**src/rtl/fb_pkg.sv**
```systemverilog
// Shared constants, colours and state encoding for the framebuffer writer.
// Also hosts the round-robin index helper used by the arbiter.
package fb_pkg;

    localparam int SCREEN_W = 160;
    localparam int SCREEN_H = 128;
    localparam int NPIX     = SCREEN_W * SCREEN_H;

    localparam logic [2:0] COLOR_FONDO = 3'b001;
    localparam logic [2:0] COLOR_BARRA = 3'b010;
    localparam logic [2:0] COLOR_BOLA  = 3'b111;
    localparam logic [2:0] ROJO        = 3'b100;

    typedef enum logic [1:0] {
        ARB   = 2'd0,
        CLEAR = 2'd1,
        DONE  = 2'd2
    } fb_state_t;

    // Requester visited at search step k: (last + 1 + k) mod 3.
    function automatic logic [1:0] rr_idx(
        input logic [1:0] last,
        input logic [1:0] k
    );
        logic [2:0] s;
        s = {1'b0, last} + {1'b0, k} + 3'd1;
        if (s >= 3'd6)
            s = s - 3'd6;
        else if (s >= 3'd3)
            s = s - 3'd3;
        return s[1:0];
    endfunction

endpackage

```
**src/rtl/fb_write_arbiter_if.sv**
```systemverilog
// Requester, clear-control and framebuffer write signals of the arbiter.
// master = client side, slave = arbiter side.
interface fb_write_arbiter_if #(
    parameter int AW = 15,
    parameter int DW = 3
);
    logic [2:0]    req;
    logic [AW-1:0] addr0;
    logic [AW-1:0] addr1;
    logic [AW-1:0] addr2;
    logic [DW-1:0] data0;
    logic [DW-1:0] data1;
    logic [DW-1:0] data2;
    logic [2:0]    ack;
    logic          clr_start;
    logic [DW-1:0] clr_color;
    logic          clr_busy;
    logic          clr_done;
    logic [AW-1:0] mem_px_addr;
    logic [DW-1:0] mem_px_data;
    logic          px_wr;
    logic          err_oob;

    modport master (
        output req, addr0, addr1, addr2,
        output data0, data1, data2,
        output clr_start, clr_color,
        input  ack, clr_busy, clr_done,
        input  mem_px_addr, mem_px_data,
        input  px_wr, err_oob
    );

    modport slave (
        input  req, addr0, addr1, addr2,
        input  data0, data1, data2,
        input  clr_start, clr_color,
        output ack, clr_busy, clr_done,
        output mem_px_addr, mem_px_data,
        output px_wr, err_oob
    );

endinterface

```
**src/rtl/fb_write_arbiter_rr_arb3.sv**
```systemverilog
// Three-way round-robin picker: first eligible requester
// starting from the one after the last grant.
module rr_arb3
    import fb_pkg::*;
(
    input  logic [2:0] elig,
    input  logic [1:0] last,
    output logic [1:0] gnt,
    output logic       vld
);

    logic [3:0] e;

    assign e = {1'b0, elig};

    // Scan backwards so the earliest position in the rotation wins.
    always_comb begin
        gnt = 2'd0;
        vld = 1'b0;
        for (int k = 2; k >= 0; k--) begin
            if (e[rr_idx(last, 2'(k))]) begin
                gnt = rr_idx(last, 2'(k));
                vld = 1'b1;
            end
        end
    end

endmodule

```
**src/rtl/fb_write_arbiter.sv**
```systemverilog
// Framebuffer write arbiter: round-robin pixel writes from three
// clients plus a full-screen fill engine; all outputs registered.
module fb_write_arbiter
    import fb_pkg::*;
#(
    parameter int AW = 15,
    parameter int DW = 3
) (
    input  logic clk,
    input  logic rst,
    fb_write_arbiter_if.slave bus
);

    localparam logic [AW-1:0] NPIX_A   = AW'(NPIX);
    localparam logic [AW-1:0] LAST_PIX = AW'(NPIX - 1);

    fb_state_t     state, state_nxt;
    logic [1:0]    last, last_nxt;
    logic [AW-1:0] cnt, cnt_nxt;
    logic [DW-1:0] color, color_nxt;

    logic [2:0]    ack_q, ack_nxt;
    logic          wr_q, wr_nxt;
    logic          oob_q, oob_nxt;
    logic          busy_q, busy_nxt;
    logic          done_q, done_nxt;
    logic [AW-1:0] addr_q, addr_nxt;
    logic [DW-1:0] data_q, data_nxt;

    logic [2:0]    elig;
    logic [1:0]    gnt;
    logic          vld;
    logic [AW-1:0] sel_addr;
    logic [DW-1:0] sel_data;

    // A requester acked this cycle is still showing its old req.
    assign elig = bus.req & ~ack_q;

    rr_arb3 u_rr (
        .elig (elig),
        .last (last),
        .gnt  (gnt),
        .vld  (vld)
    );

    always_comb begin
        sel_addr = bus.addr0;
        sel_data = bus.data0;
        unique case (gnt)
            2'd1: begin
                sel_addr = bus.addr1;
                sel_data = bus.data1;
            end
            2'd2: begin
                sel_addr = bus.addr2;
                sel_data = bus.data2;
            end
            default: ;
        endcase
    end

    always_comb begin
        state_nxt = state;
        last_nxt  = last;
        cnt_nxt   = cnt;
        color_nxt = color;
        ack_nxt   = 3'b000;
        wr_nxt    = 1'b0;
        oob_nxt   = 1'b0;
        done_nxt  = 1'b0;
        busy_nxt  = busy_q;
        addr_nxt  = addr_q;
        data_nxt  = data_q;
        unique case (state)
            ARB: begin
                if (bus.clr_start) begin
                    state_nxt = CLEAR;
                    color_nxt = bus.clr_color;
                    busy_nxt  = 1'b1;
                    cnt_nxt   = '0;
                end else if (vld) begin
                    ack_nxt  = 3'b001 << gnt;
                    last_nxt = gnt;
                    if (sel_addr >= NPIX_A) begin
                        oob_nxt = 1'b1;
                    end else begin
                        wr_nxt   = 1'b1;
                        addr_nxt = sel_addr;
                        data_nxt = sel_data;
                    end
                end
            end
            CLEAR: begin
                wr_nxt   = 1'b1;
                addr_nxt = cnt;
                data_nxt = color;
                if (cnt == LAST_PIX)
                    state_nxt = DONE;
                else
                    cnt_nxt = cnt + 1'b1;
            end
            DONE: begin
                busy_nxt  = 1'b0;
                done_nxt  = 1'b1;
                cnt_nxt   = '0;
                state_nxt = ARB;
            end
            default: state_nxt = ARB;
        endcase
    end

    always_ff @(posedge clk or negedge rst) begin
        if (!rst) begin
            state  <= ARB;
            last   <= 2'd2;
            cnt    <= '0;
            color  <= '0;
            ack_q  <= '0;
            wr_q   <= 1'b0;
            oob_q  <= 1'b0;
            busy_q <= 1'b0;
            done_q <= 1'b0;
            addr_q <= '0;
            data_q <= '0;
        end else begin
            state  <= state_nxt;
            last   <= last_nxt;
            cnt    <= cnt_nxt;
            color  <= color_nxt;
            ack_q  <= ack_nxt;
            wr_q   <= wr_nxt;
            oob_q  <= oob_nxt;
            busy_q <= busy_nxt;
            done_q <= done_nxt;
            addr_q <= addr_nxt;
            data_q <= data_nxt;
        end
    end

    assign bus.ack         = ack_q;
    assign bus.px_wr       = wr_q;
    assign bus.err_oob     = oob_q;
    assign bus.clr_busy    = busy_q;
    assign bus.clr_done    = done_q;
    assign bus.mem_px_addr = addr_q;
    assign bus.mem_px_data = data_q;

endmodule

```
**src/flat_wrapper.sv**
```systemverilog
// flat-port wrapper written by rule: the top's interface ports become plain ports
module fb_write_arbiter_flat import fb_pkg::*;
#(
    parameter int AW = 15,
    parameter int DW = 3
)
  (clk, rst, bus_req, bus_addr0, bus_addr1, bus_addr2, bus_data0, bus_data1, bus_data2, bus_clr_start, bus_clr_color, bus_ack, bus_clr_busy, bus_clr_done, bus_mem_px_addr, bus_mem_px_data, bus_px_wr, bus_err_oob);
  fb_write_arbiter_if #(.AW(AW), .DW(DW)) bus_i ();
  input  logic clk;
  input  logic rst;
  input wire logic [$bits(bus_i.req)-1:0] bus_req;
  input wire logic [$bits(bus_i.addr0)-1:0] bus_addr0;
  input wire logic [$bits(bus_i.addr1)-1:0] bus_addr1;
  input wire logic [$bits(bus_i.addr2)-1:0] bus_addr2;
  input wire logic [$bits(bus_i.data0)-1:0] bus_data0;
  input wire logic [$bits(bus_i.data1)-1:0] bus_data1;
  input wire logic [$bits(bus_i.data2)-1:0] bus_data2;
  input wire logic [$bits(bus_i.clr_start)-1:0] bus_clr_start;
  input wire logic [$bits(bus_i.clr_color)-1:0] bus_clr_color;
  output wire logic [$bits(bus_i.ack)-1:0] bus_ack;
  output wire logic [$bits(bus_i.clr_busy)-1:0] bus_clr_busy;
  output wire logic [$bits(bus_i.clr_done)-1:0] bus_clr_done;
  output wire logic [$bits(bus_i.mem_px_addr)-1:0] bus_mem_px_addr;
  output wire logic [$bits(bus_i.mem_px_data)-1:0] bus_mem_px_data;
  output wire logic [$bits(bus_i.px_wr)-1:0] bus_px_wr;
  output wire logic [$bits(bus_i.err_oob)-1:0] bus_err_oob;
  assign bus_i.req = bus_req;
  assign bus_i.addr0 = bus_addr0;
  assign bus_i.addr1 = bus_addr1;
  assign bus_i.addr2 = bus_addr2;
  assign bus_i.data0 = bus_data0;
  assign bus_i.data1 = bus_data1;
  assign bus_i.data2 = bus_data2;
  assign bus_i.clr_start = bus_clr_start;
  assign bus_i.clr_color = bus_clr_color;
  assign bus_ack = bus_i.ack;
  assign bus_clr_busy = bus_i.clr_busy;
  assign bus_clr_done = bus_i.clr_done;
  assign bus_mem_px_addr = bus_i.mem_px_addr;
  assign bus_mem_px_data = bus_i.mem_px_data;
  assign bus_px_wr = bus_i.px_wr;
  assign bus_err_oob = bus_i.err_oob;
  fb_write_arbiter #(.AW(AW), .DW(DW)) u_core (.clk(clk), .rst(rst), .bus(bus_i));
endmodule
```
**config.mk**
```make
export PLATFORM = asap7
export DESIGN_NAME = fb_write_arbiter_flat
export DESIGN_NICKNAME = d
export VERILOG_FILES = /design/src/rtl/fb_pkg.sv /design/src/rtl/fb_write_arbiter_if.sv /design/src/rtl/fb_write_arbiter_rr_arb3.sv /design/src/rtl/fb_write_arbiter.sv /design/src/flat_wrapper.sv
export SDC_FILE = /design/constraint.sdc
export NUM_CORES = 1
export LEC_CHECK = 0
export ABC_AREA = 1
export BUFFER_PORTS_ARGS = -buffer_cell BUFx2_ASAP7_75t_R
export CORE_MARGIN = 0.5
export CORE_UTILIZATION = 61
export CORNER = BC
export CTS_BUF_LIST = BUFx2_ASAP7_75t_R
export CTS_CLUSTER_SIZE = 24
export DETAILED_ROUTE_END_ITERATION = 8
export HOLD_SLACK_MARGIN = 10.0
export PLACE_DENSITY = 0.95
export SKIP_CTS_REPAIR_TIMING = 1
export SYNTH_ARGS = -nofsm -noshare
export SYNTH_HDL_FRONTEND = slang
export SYNTH_HIERARCHICAL = 1
export SYNTH_MINIMUM_KEEP_SIZE = 0
export SYNTH_SLANG_ARGS = --single-unit
```
**constraint.sdc**
```tcl
# times in ps, capacitances in fF
create_clock -name clk -period 550 [get_ports clk]
set_input_delay 55 -clock clk [delete_from_list [all_inputs] [get_ports clk]]
set_output_delay 55 -clock clk [all_outputs]
set_load 1 [all_outputs]
```
After elaboration in Yosys (flattened, before gate mapping)
Cells that the tools add are included.

Add/subtract/negate cells: 11. Order comparisons: 10. Eq/ne operators: 11. Shift operators: 1. Muxes and demuxes: 48. Bitwise gates (word level): 3. Reduce and logical (&&, ||, !) cells: 10.

Operators by type and width (count): $mux W15 (5); $pmux W15 S2 (2); $pmux W15 S3 (1); $mux W2 (11); $mux W3 (6); $add A15 B1 Y15 const B (1); $eq A15 B15 Y1 const B (1); $ge A15 B15 Y1 const B (1); $mux W1 (15); $pmux W3 S2 (2); $sub A2 B2 Y2 const B (6); $ne A2 B2 Y1 const B (5); $ge A3 B2 Y1 const B (3); $ge A3 B3 Y1 const B (3); $lt A2 B3 Y1 const B (3); $add A3 B1 Y3 const B (2); $bmux W1 S2 (3); $reduce_and A2 Y1 (3); $reduce_and A3 Y1 (2); $eq A2 B1 Y1 const B (2); $eq A2 B2 Y1 const B (2); $pmux W1 S2 (2); $pmux W2 S2 (1); $reduce_and A4 Y1 (1); 10 further kinds (11).

Register bits after elaboration: 47. Bits of input ports: 63. Output and inout bits: 25.

Depth between registers and ports, before layout
Gate-level depths: netlist (run 1).

Depth in word-level cells: 17. Gate-level depth with buffers: 19.

Hierarchy
Netlist (run 1), hierarchy kept.

By module, submodules not included: fb_write_arbiter (instances 1, cells an instance 419, area each 52.269 um2); rr_arb3 (instances 1, cells an instance 24, area each 2.129 um2).

Worst setup path before layout (run 1)
No wires, ideal clock.

Path kind: reg2reg. Start point: reg u_core.last[0]. End point: reg u_core.addr_q[5], in the netlist u_core/bus.mem_px_addr[5]. Library setup time: 15.0 ps. Arrival: 295.6 ps. Path slack: 239.5 ps. Stages on the path, launching flop included: 16. Path buffers: 3. Path through: DFFASRHQNx1 -> INVx1 -> XOR2x1 -> NOR2x1 -> OR3x1 -> OAI21x1 -> BUFx6f -> XNOR2x1 -> NAND2x1 -> NAND2x1 -> OAI21x1 -> AOI21x1 -> BUFx6f -> BUFx4f -> NAND2x1 -> NAND2x2.

Word-level cells in the longest chain between the ends: 16. Elaborated cells on any way between the ends: 45.

Ends and longest elaborated chain: from (decl) (RTL line fb_write_arbiter.sv:18) `logic [1:0] last, last_nxt;`; from (signal assigned) (RTL line fb_write_arbiter.sv:127) `last <= last_nxt;`; $add A2 B2 Y3 (RTL line fb_pkg.sv:26) `s = {1'b0, last} + {1'b0, k} + 3'd1;`; $add A3 B1 Y3 (RTL line fb_pkg.sv:26); $ge A3 B2 Y1 or $sub A2 B2 Y2 (tied branches) (RTL line fb_pkg.sv:29, fb_pkg.sv:30); $mux W2 (RTL line fb_pkg.sv:29) `else if (s >= 3'd3)`; $mux W2 (RTL line fb_pkg.sv:27) `if (s >= 3'd6)`; $bmux W1 S2 (RTL line fb_write_arbiter_rr_arb3.sv:21) `if (e[rr_idx(last, 2'(k))]) begin`; $mux W1 (not written as such) (RTL line fb_write_arbiter_rr_arb3.sv:21); $mux W2 (2 in a row) (RTL line fb_write_arbiter_rr_arb3.sv:21); $mux W2 * (RTL line fb_write_arbiter_rr_arb3.sv:21); via u_core.gnt[0] (RTL line fb_write_arbiter.sv:31) `logic [1:0] gnt;`; $eq A2 B2 Y1 or $eq A2 B1 Y1 (tied branches) (RTL line fb_write_arbiter.sv:49) `unique case (gnt)`; $pmux W15 S2 * (RTL line fb_write_arbiter.sv:49); parallel branches: the longest is 4 deep, another holds $ge A15 B15 Y1; to (signal assigned) (RTL line fb_write_arbiter.sv:135) `addr_q <= addr_nxt;`; to (decl) (RTL line fb_write_arbiter.sv:27) `logic [AW-1:0] addr_q, addr_nxt;`.

Mark *: on every way through the listed nets, which the timed path passes. The select of a mux whose other input is x is not followed. A chain may end at the register's enable or synchronous reset.

Worst setup path after layout (run 1)
Start point: reg u_core.last[0]. End point: reg u_core.addr_q[6], in the netlist u_core/bus.mem_px_addr[6].

The elaborated chain is that of the path after synthesis.

==> results of run 1 <==
## cell families (layout without fill, tap and decap cells)
family | count (synthesis) | after routing | share of synthesized area (%)
other | 1 | 47 | 0.0804
DFF | 47 | 47 | 32.8
AOI/OAI and AO/OA | 94 | 94 | 19.3
and+or+nand+nor | 205 | 205 | 37.4
xor gates and xnor gates | 3 | 3 | 0.938
buffers and inverters | 93 | 169 | 9.46
## routing by layer
| layer | GRT usage [%] | share of wire [%] | up-vias | routed length [um] |
|---|---|---|---|---|
| M3 | 25.5 | 53 | 281 | 534 |
| M5 | 2.79 | 3.7 | 0 | 37 |
| M6 | 0 | 0 | 0 | 0 |
| M7 | 0 | 0 | - | 0 |
| M1 | - | - | 1582 | - |
| M2 | 26.4 | 32 | 2137 | 324 |
| M4 | 2.72 | 11 | 71 | 111 |
## metrics by stage
stage | setup slack [ps] | instance area, um^2 | std cells | utilization, % | power (mW)
CTS | 137 | 63.4 | 631 | 73.5 | 0.181
global placement | 149 | 62.9 | 624 | 73.0 | 0.129
finish | 162 | 63.9 | 633 | 74.1 | 0.181
global route | 149 | 63.9 | 633 | 74.1 | 0.186
floorplan | 239 | 56.4 | 489 | - | 0.114
detailed placement | 139 | 62.9 | 624 | 73.0 | 0.130
## where the power goes
part           total (mW)  switching [mW]  internal (mW)
Combinational      0.0388          0.0237         0.0150
Clock              0.0543          0.0406         0.0137
Sequential         0.0884               0         0.0884
## registers in the layout, summed over array words and instances, names as in the netlist, 2 cells and up
| name | count |
|---|---|
| u_core/cnt | 15 |
| u_core/bus.ack | 3 |
| u_core/color | 3 |
| u_core/last | 2 |
| u_core/bus.mem_px_addr | 15 |
| u_core/state | 2 |
| u_core/bus.mem_px_data | 3 |
## area by class of cell
type	count	area, um^2
clock buffer	5	0.365
inverter	72	3.19
timing repair buffer	90	6.95
multi-input combinational	302	31.4
tap	68	1.98
sequential	47	17.8
fill	428	22.3
tie	47	2.06
clock inverter	2	0.117
## cells in the mapped netlist, drive strengths merged
library cell / number / share of area, %
NAND3: 11 / 3.5
AND3: 18 / 2.9
XNOR2: 1 / 0.32
OA21: 3 / 0.56
AOI22: 13 / 3.5
NAND2: 108 / 19
TIEHI: 1 / 0.080
AO21: 31 / 5.0
NOR2: 48 / 8.0
INV: 72 / 5.9
XOR2: 2 / 0.62
DFFASRHQN: 47 / 33
AOI21: 17 / 3.6
AO22: 2 / 0.48
AND2: 7 / 1.1
OR3: 2 / 0.32
AOI221: 1 / 0.38
BUF: 21 / 3.6
OAI21: 27 / 5.8
NOR3: 9 / 2.7
AND4: 2 / 0.38
## worst paths after layout
check	end	cells after the start
max in group asynchronous	u_core/last[1]$_DFFE_PN1P_	1
max	u_core/bus.mem_px_addr[6]$_DFFE_PN0P_	13
max reg2reg	u_core/bus.mem_px_addr[6]$_DFFE_PN0P_	13
min reg2reg	u_core/cnt[11]$_DFFE_PN0P_	1
min	u_core/color[0]$_DFFE_PN0P_	2
min in group asynchronous	u_core/cnt[6]$_DFFE_PN0P_	1
==> metrics.log, run 1 <==
INFO  metric vdd_drop_max = 0.979 mV
INFO  metric final.setup_skew = 4.53 ps
INFO  metric cp_max_fo = 17
INFO  metric clock_tree.buffer_depth = 2
INFO  metric synthesis.area = 54.4 um^2
INFO  metric timing_worst_slew_pin_value = 157 ps
INFO  metric setup_viol_count_final = 0
INFO  metric ant_cells = 0
INFO  metric drcViolationCount = 0
INFO  metric worstHoldPathType = input pin to flip-flop
INFO  metric maxSlewViolCount = 0
INFO  metric synth_seq_area_share = 32.8%
INFO  metric port_buffers = 87
INFO  metric finalNetCount = 628
INFO  metric gr-total-overflow = 0
INFO  metric final_cell_mix = 97 x NAND2x1, 92 x BUFx2, 70 x INVx1, 47 x DFFASRHQNx1, 47 x TIEHIx1
INFO  metric rrSetupSlack = 162 ps
INFO  metric power.leakage = 37.2 nW
INFO  metric max_freq = 2580 MHz
INFO  metric core_area = 86.3 um^2
INFO  metric cts_root_buf = BUFx2
INFO  metric maxSlewHeadroom = 51.0%
INFO  metric critical_path_required = 578 ps
INFO  metric ys_warn_count = 34
INFO  metric ratio_of_total_power_to_cell_area = 2840 nW/um^2
INFO  metric crit_path_start_kind = flip-flop
INFO  metric run_status = completed
INFO  metric post_synth.cell_area_avg = 0.123 um^2
INFO  metric worst_setup_path_end_kind = flip-flop
INFO  metric cpMaxStageDelayCell = XNOR2x1
INFO  metric path_common_cell = NAND2x1
INFO  metric critPathLaunch = u_core/last[0]$_DFFE_PN0P_
INFO  metric grtUsageTotal = 11.8%
INFO  metric timing.final.crit_share = 70.5%
INFO  metric routed_wl = 1010 um
INFO  metric timing.critical_path.max_delay_family = XOR/XNOR gates
INFO  metric min_delay_startpoint = bus_clr_color[0]
INFO  metric first_global_vias = 4008
INFO  metric final_period_minus_worst_setup_slack = 388 ps
INFO  metric clkTransAtPathRegs = 32 ps
INFO  metric full_die_area = 109 um^2
INFO  metric cts-buffers-inserted = 5
INFO  metric layout-drive-gt1-share = 22.3%
INFO  metric crit_path_max_incr_delay = 74 ps
INFO  metric clk-insertion-delay-late = 42 ps
INFO  metric final_common_cell = NAND2x1
INFO  metric grt_pass1_wl = 1710 um
INFO  metric placementRows = 34
INFO  metric setup-tns-final = 0 ps
INFO  metric grt_setup_unrepaired = no
INFO  metric r2r-start = u_core/last[0]$_DFFE_PN0P_
INFO  metric flow.area_growth_from_synthesis = 17.5%
INFO  metric routed_via_density = 6.43
INFO  metric worst-endpoint-arrival = 416 ps
INFO  metric cts_sinks = 47
INFO  metric drt_first_pass_iters = 4
INFO  metric ys_ff_latch = 47
INFO  metric cts_htree_levels = 2
INFO  metric path_class = flip-flop to flip-flop
INFO  metric initialDrtViolationCount = 60
INFO  metric top_level_ports = 88
INFO  metric place.gp.congestion = 0.570
INFO  metric floorplan.initialDensity = 63.1%
INFO  metric finalHoldViolations = 0
INFO  metric grt_max_degree = 48
INFO  metric routed-via-count = 4071
INFO  metric path_buf_inv = 2
INFO  metric synth_cell_type_count = 30
INFO  metric ant_nets = 0
INFO  metric clock_tree_from_tritoncts = built
INFO  metric floorplan.die.width = 10.4 um
INFO  metric fin_hold_ws = 22.1 ps
INFO  metric die_h = 10.4 um
INFO  metric path_cells = INVx1 -> XOR2x1 -> NOR2x1 -> OR3x1 -> OAI21x1 -> XNOR2x1 -> NAND2x1 -> NAND2x1 -> OAI21x1 -> AOI21x1 -> BUFx12f -> NAND2x1 -> NAND2x2
INFO  metric hpwlAfterDp = 794 um
INFO  metric wl_per_cell = 1.59 um
INFO  metric drv.max_cap_violation_count = 0
INFO  metric syn_inst = 443
(Power assumes the default switching activity.)
==> inputs of run 2 (changes only) <==
Settings changed: CORE_UTILIZATION 61 to 58, PLACE_DENSITY 0.95 to 0.93.
Clock period 550 ps to 380 ps, I/O delays scaled along.
==> run 2 against run 1 <==
Via count is 1.5% higher. Utilization is 3.2 points lower. Flip-flop and latch count stayed put. Register-to-register slack worse by 130 ps. Critical endpoint is now u_core/bus.mem_px_addr[11]$_DFFE_PN0P_.
==> metrics.log, run 2 (synthesized netlist as in run 1, its figures left out) <==
INFO  metric grt_pass1_wl = 1700 um (was 1710 um)
INFO  metric post-route-cell-area = 64.4 um^2 (was 63.9 um^2)
INFO  metric cts_root_buf = BUFx2 (unchanged)
INFO  metric drcViolationCount = 0 (unchanged)
INFO  metric flow.area_growth_from_synthesis = 18.4% (was 17.5%)
INFO  metric cts_htree_levels = 2 (unchanged)
INFO  metric drt_first_pass_iters = 3 (was 4)
INFO  metric floorplan.initialDensity = 59.9% (was 63.1%)
INFO  metric gr-total-overflow = 0 (unchanged)
INFO  metric initialDrtViolationCount = 82 (was 60)
INFO  metric drv.max_cap_violation_count = 0 (unchanged)
INFO  metric cts_sinks = 47 (unchanged)
INFO  metric final.setup_skew = 4.60 ps (was 4.53 ps)
INFO  metric sw_pwr = 0.0991 mW (was 0.0643 mW)
INFO  metric port_buffers = 87 (unchanged)
INFO  metric p_comb_share = 21.0% (was 21.4%)
INFO  metric clk-insertion-delay-late = 43 ps (was 42 ps)
INFO  metric hpwlAfterDp = 818 um (was 794 um)
INFO  metric finalPower = 0.273 mW (was 0.181 mW)
INFO  metric timing_worst_slew_pin_value = 162 ps (was 157 ps)
INFO  metric crit_path_start_kind = flip-flop (unchanged)
INFO  metric worst_setup_path_end_kind = flip-flop (unchanged)
INFO  metric full_die_area = 114 um^2 (was 109 um^2)
INFO  metric power.leakage = 37.2 nW (about the same)
INFO  metric regArea = 17.8 um^2 (unchanged)
INFO  metric fill_cells = 478 (was 428)
INFO  metric worstHoldPathType = input pin to asynchronous set/reset pin (was input pin to flip-flop)
INFO  metric grt_max_degree = 48 (unchanged)
INFO  metric power.clock.fraction = 32.1% (was 29.9%)
INFO  metric final_common_cell = NAND2x1 (unchanged)
INFO  metric floorplan.die.width = 10.7 um (was 10.4 um)
INFO  metric routed_wl = 1010 um (about the same)
INFO  metric path_class = flip-flop to flip-flop (unchanged)
INFO  metric finalHoldViolations = 0 (unchanged)
INFO  metric cpMaxStageDelayCell = DFFASRHQNx1 (was XNOR2x1)
INFO  metric run_status = completed (unchanged)
INFO  metric timing.critical_path.max_delay_family = simple AND/OR/NAND/NOR gates (was XOR/XNOR gates)
INFO  metric top_level_ports = 88 (unchanged)
INFO  metric cp_max_fo = 19 (was 17)
INFO  metric critical_path_required = 408 ps (was 578 ps)
INFO  metric final_cell_mix = 97 x NAND2x1, 95 x BUFx2, 70 x INVx1, 47 x DFFASRHQNx1, 47 x TIEHIx1 (was 97 x NAND2x1, 92 x BUFx2, 70 x INVx1, 47 x DFFASRHQNx1, 47 x TIEHIx1)
INFO  metric multiInputGateArea = 31.4 um^2 (unchanged)
INFO  metric routed-via-count = 4134 (was 4071)
INFO  metric grtUsageTotal = 11.4% (was 11.8%)
INFO  metric place.gp.congestion = 0.561 (was 0.570)
INFO  metric standard_cell_area_after_detailed_placement = 63.6 um^2 (was 62.9 um^2)
INFO  metric crit_path_max_incr_delay = 50 ps (was 74 ps)
INFO  metric layout-drive-gt1-share = 23.5% (was 22.3%)
INFO  metric routed_via_density = 6.42 (was 6.43)
INFO  metric cts-buffers-inserted = 5 (unchanged)
INFO  metric clock_tree_from_tritoncts = built (unchanged)
INFO  metric final_period_minus_worst_setup_slack = 349 ps (was 388 ps)
INFO  metric worst-endpoint-arrival = 378 ps (was 416 ps)
INFO  metric wl_per_cell = 1.57 um (was 1.59 um)
INFO  metric clkTransAtPathRegs = 34 ps (was 32 ps)
INFO  metric power.share.sequential = 47.0% (was 48.7%)
INFO  metric ant_cells = 0 (unchanged)
INFO  metric path_cells = INVx1 -> XOR2x1 -> NOR2x1 -> OR3x1 -> OAI21x1 -> INVx2 -> NOR2x2 -> AOI22x1 -> NAND2x1 -> OAI21x1 -> AOI21x1 -> BUFx3 -> NAND2x1 -> NAND2x2 (was INVx1 -> XOR2x1 -> NOR2x1 -> OR3x1 -> OAI21x1 -> XNOR2x1 -> NAND2x1 -> NAND2x1 -> OAI21x1 -> AOI21x1 -> BUFx12f -> NAND2x1 -> NAND2x2)
INFO  metric setup_viol_count_final = 0 (unchanged)
INFO  metric power.internal = 0.173 mW (was 0.117 mW)
INFO  metric vdd_drop_max = 2.53 mV (was 0.979 mV)
INFO  metric finalNetCount = 636 (was 628)
INFO  metric setup-tns-final = 0 ps (unchanged)
INFO  metric power.share.switching = 36.4% (was 35.5%)
INFO  metric placementRows = 35 (was 34)
INFO  metric first_global_vias = 3975 (was 4008)
INFO  metric ant_nets = 0 (unchanged)
INFO  metric core_area = 90.8 um^2 (was 86.3 um^2)
INFO  metric die_h = 10.7 um (was 10.4 um)
INFO  metric maxSlewHeadroom = 49.4% (was 51.0%)
INFO  metric ratio_of_total_power_to_cell_area = 4230 nW/um^2 (was 2840 nW/um^2)
INFO  metric max_freq = 2860 MHz (was 2580 MHz)
INFO  metric path_buf_inv = 3 (was 2)
INFO  metric clock_tree.buffer_depth = 2 (unchanged)
INFO  metric maxSlewViolCount = 0 (unchanged)
INFO  metric timing.final.crit_share = 91.9% (was 70.5%)
INFO  metric grt_setup_unrepaired = no (unchanged)
==> run 2: changes by cell type in the layout (fill, tap and decap cells not counted) <==
| cell | previous run | this run |
|---|---|---|
| INVx2 | 3 | 2 |
| BUFx3 | 1 | 8 |
| BUFx12f | 2 | 0 |
| BUFx2 | 92 | 95 |
| INVx5 | 0 | 1 |
| INVx3 | 1 | 2 |
==> run 2: area by class of cell <==
| cell class | instances | share of cell area (%) |
|---|---|---|
| timing repair buffer | 98 | 11.3 |
| sequential | 47 | 27.7 |
| clock buffer | 5 | 0.566 |
| tie | 47 | 3.19 |
| clock inverter | 3 | 0.362 |
| inverter | 72 | 4.96 |
| multi-input combinational | 302 | 48.8 |
| tap | 70 | 3.17 |
==> run 2: path summary, 6_finish.rpt <==
kind	startpoint	end	slack (ps)	cells past startpoint
min in group clk	bus_clr_color[0]	u_core/color[0]$_DFFE_PN0P_	17	3
worst min-delay path	rst	u_core/cnt[8]$_DFFE_PN0P_	17	1
worst max-delay path	u_core/last[1]$_DFFE_PN1P_	u_core/bus.mem_px_addr[11]$_DFFE_PN0P_	31	14
max in group asynchronous	rst	u_core/last[1]$_DFFE_PN1P_	290	1
worst min register to register	u_core/cnt[11]$_DFFE_PN0P_	u_core/cnt[11]$_DFFE_PN0P_	44	1
worst max register to register	u_core/last[1]$_DFFE_PN1P_	u_core/bus.mem_px_addr[11]$_DFFE_PN0P_	31	14
==> run 2: power by group through the flow <==
stage,registers (mW),clock network (mW),logic [mW]
2_1_floorplan,0.132,0,0.0336
3_3_place_gp,0.132,0,0.0554
3_5_place_dp,0.132,0,0.0561
4_1_cts,0.128,0.0871,0.0562
5_1_grt,0.128,0.0925,0.0601
6_report,0.128,0.0874,0.0572
==> run 2: through the flow <==
stage | std cells | utilization (%) | hold slack [ps] | worst slack (ps)
6_report | 644 | 70.9 | 16.6 | 30.6
5_1_grt | 644 | 70.9 | 15.3 | 17.9
4_1_cts | 641 | 70.7 | 4.32 | 36.6
3_5_place_dp | 633 | 70.0 | 43.3 | 42.5
3_3_place_gp | 633 | 70.0 | 41.7 | 54.4
2_1_floorplan | 489 | - | 12.2 | 69.5
==> run 2: routing by layer <==
layer	vias up	track usage, %	routed length [um]
M5	0	3.37	52
M3	277	23.9	526
M7	-	0	0
M2	2184	25.9	330
M6	0	0	0
M1	1598	-	-
M4	75	2.60	103
==> inputs of run 3 (changes only) <==
==> constraint.sdc (replaced) <==
# times in ps, capacitances in fF
create_clock -name clk -period 380 [get_ports clk]
set_input_delay 76 -clock clk [delete_from_list [all_inputs] [get_ports clk]]
set_output_delay 76 -clock clk [all_outputs]
set_load 1 [all_outputs]
==> run 3 against run 2 <==
Total power decreased by 1.8%. Highest routed layer unchanged. Final cell count is 0.47% lower. Global-route usage down 0.065 points. Non-clock buffer count down 3. Clock power down 4.8%. Via count decreased by 0.97%. Clock skew decreased by 0.61 ps.
==> metrics.log, run 3 (synthesized netlist as in run 1, its figures left out) <==
INFO  metric run_status = completed (unchanged)
INFO  metric layout-drive-gt1-share = 23.1% (was 23.5%)
INFO  metric drcViolationCount = 0 (unchanged)
INFO  metric fill_cells = 470 (was 478)
INFO  metric post_layout_nonfiller_instances = 641 (was 644)
INFO  metric post-route-util = 70.7% (was 70.9%)
INFO  metric grtUsageTotal = 11.4% (about the same)
INFO  metric final.setup_skew = 3.99 ps (was 4.60 ps)
INFO  metric crit_path_start_kind = flip-flop (unchanged)
INFO  metric maxSlewViolCount = 0 (unchanged)
INFO  metric grt_max_degree = 48 (unchanged)
INFO  metric clock_tree.buffer_depth = 2 (unchanged)
INFO  metric core_area = 90.8 um^2 (unchanged)
INFO  metric finalNetCount = 633 (was 636)
INFO  metric sw_pwr = 0.0963 mW (was 0.0991 mW)
INFO  metric max_freq = 2910 MHz (was 2860 MHz)
INFO  metric setup_viol_count_final = 0 (unchanged)
INFO  metric path_class = flip-flop to flip-flop (unchanged)
INFO  metric finalPower = 0.268 mW (was 0.273 mW)
INFO  metric maxSlewHeadroom = 50.1% (was 49.4%)
INFO  metric vdd_drop_max = 1.35 mV (was 2.53 mV)
INFO  metric p_comb_share = 21.1% (was 21.0%)
INFO  metric clock_tree_from_tritoncts = built (unchanged)
INFO  metric final_cell_mix = 97 x NAND2x1, 92 x BUFx2, 70 x INVx1, 47 x DFFASRHQNx1, 47 x TIEHIx1 (was 97 x NAND2x1, 95 x BUFx2, 70 x INVx1, 47 x DFFASRHQNx1, 47 x TIEHIx1)
INFO  metric critical_path_required = 408 ps (about the same)
INFO  metric clkTransAtPathRegs = 32 ps (was 34 ps)
INFO  metric floorplan.initialDensity = 59.9% (unchanged)
INFO  metric flow.area_growth_from_synthesis = 18.0% (was 18.4%)
INFO  metric grt_setup_unrepaired = no (unchanged)
INFO  metric finalHoldViolations = 0 (unchanged)
INFO  metric power.share.switching = 36.0% (was 36.4%)
INFO  metric detailedPlace.worstSlack = 20.8 ps (was 42.5 ps)
INFO  metric clk-insertion-delay-late = 42 ps (was 43 ps)
INFO  metric ant_nets = 0 (unchanged)
INFO  metric die_h = 10.7 um (unchanged)
INFO  metric cts_sinks = 47 (unchanged)
INFO  metric worst_setup_path_end_kind = flip-flop (unchanged)
INFO  metric place.gp.congestion = 0.569 (was 0.561)
INFO  metric grt_pass1_wl = 1690 um (was 1700 um)
INFO  metric gr-total-overflow = 0 (unchanged)
INFO  metric routed_via_density = 6.39 (was 6.42)
INFO  metric wl_per_cell = 1.57 um (about the same)
INFO  metric initialDrtViolationCount = 114 (was 82)
INFO  metric top_level_ports = 88 (unchanged)
INFO  metric cts_htree_levels = 2 (unchanged)
INFO  metric routed-via-count = 4094 (was 4134)
INFO  metric ratio_of_total_power_to_cell_area = 4170 nW/um^2 (was 4230 nW/um^2)
INFO  metric floorplan.die.width = 10.7 um (unchanged)
INFO  metric power.leakage = 37.2 nW (about the same)
INFO  metric placementRows = 35 (unchanged)
INFO  metric hpwlAfterDp = 806 um (was 818 um)
INFO  metric drt_first_pass_iters = 4 (was 3)
INFO  metric cts_root_buf = BUFx2 (unchanged)
INFO  metric full_die_area = 114 um^2 (unchanged)
INFO  metric worstHoldPathType = flip-flop to flip-flop (was input pin to asynchronous set/reset pin)
INFO  metric first_global_vias = 3877 (was 3975)
INFO  metric final_common_cell = NAND2x1 (unchanged)
INFO  metric power.share.sequential = 47.8% (was 47.0%)
INFO  metric cp_max_fo = 15 (was 19)
INFO  metric drv.max_cap_violation_count = 0 (unchanged)
INFO  metric placed_cells = 633 (unchanged)
INFO  metric cts-buffers-inserted = 5 (unchanged)
INFO  metric port_buffers = 87 (unchanged)
INFO  metric timing.final.crit_share = 90.5% (was 91.9%)
INFO  metric power.internal = 0.171 mW (was 0.173 mW)
INFO  metric timing_worst_slew_pin_value = 160 ps (was 162 ps)
INFO  metric setup-tns-final = 0 ps (unchanged)
INFO  metric final_period_minus_worst_setup_slack = 344 ps (was 349 ps)
INFO  metric ant_cells = 0 (unchanged)
INFO  metric routed_wl = 1010 um (about the same)
INFO  metric final.setup.worst_slack = 35.9 ps (was 30.6 ps)
INFO  metric power.clock.fraction = 31.1% (was 32.1%)
INFO  metric worst-endpoint-arrival = 373 ps (was 378 ps)
[run 3: cell count changes in the layout (fill, tap and decap cells not counted), sizes merged]
| cell | before | now |
|---|---|---|
| BUF | 103 | 100 |
[run 3: cell type report]
cell class,instances,area [um^2],area share [%]
inverters,72,3.19,4.97
repair buffers,95,7.10,11.1
well taps,70,2.04,3.18
tie cells,47,2.06,3.20
clock buffers,5,0.365,0.568
clock inverters,3,0.190,0.295
multi-input cells,302,31.4,49.0
flip-flops and latches,47,17.8,27.7
[run 3: worst paths after layout]
path | from | endpoint | slack, ps | cells past startpoint
setup / recovery | u_core/last[0]$_DFFE_PN0P_ | u_core/bus.mem_px_addr[4]$_DFFE_PN0P_ | 36 | 14
max in group asynchronous | rst | u_core/last[1]$_DFFE_PN1P_ | 254 | 1
hold reg to reg | u_core/cnt[11]$_DFFE_PN0P_ | u_core/cnt[11]$_DFFE_PN0P_ | 42 | 1
setup reg to reg | u_core/last[0]$_DFFE_PN0P_ | u_core/bus.mem_px_addr[4]$_DFFE_PN0P_ | 36 | 14
min in group asynchronous | rst | u_core/cnt[5]$_DFFE_PN0P_ | 58 | 1
hold / removal | u_core/cnt[11]$_DFFE_PN0P_ | u_core/cnt[11]$_DFFE_PN0P_ | 42 | 1
[run 3: critical path: stages, from the launching register on]
cell	delay, ps
DFFASRHQNx1	50
INVx1	25
XOR2x1	24
NOR2x1	12
OR3x1	26
OAI21x1	32
INVx3	16
NOR2x2	22
AOI22x1	11
NAND2x1	18
OAI21x1	16
AOI21x1	25
BUFx6f	27
NAND2x1	14
NAND2x2	9
[run 3: routing by layer]
layer,track usage (%),routed length [um],vias up,share of wire (%)
M1,-,-,1591,-
M2,26.7,336,2124,33
M3,23.5,511,299,51
M4,2.27,111,80,11
M5,3.11,45,0,4.5
M6,0,0,0,0
M7,0,0,-,0
[run 3: metrics by stage]
step / hold slack [ps] / area (um^2)
floorplan: 39.6 / 56.4
global placement: 41.3 / 63.7
detailed placement: 41.8 / 63.7
CTS: 42.4 / 64.2
global route: 40.0 / 64.2
finish: 42.2 / 64.2
[run 3: power by group through the flow]
stage,registers (mW),clock network (mW),logic (mW)
2_1_floorplan,0.132,0,0.0336
3_3_place_gp,0.132,0,0.0554
3_5_place_dp,0.132,0,0.0561
4_1_cts,0.128,0.0833,0.0563
5_1_grt,0.128,0.0886,0.0595
6_report,0.128,0.0832,0.0565
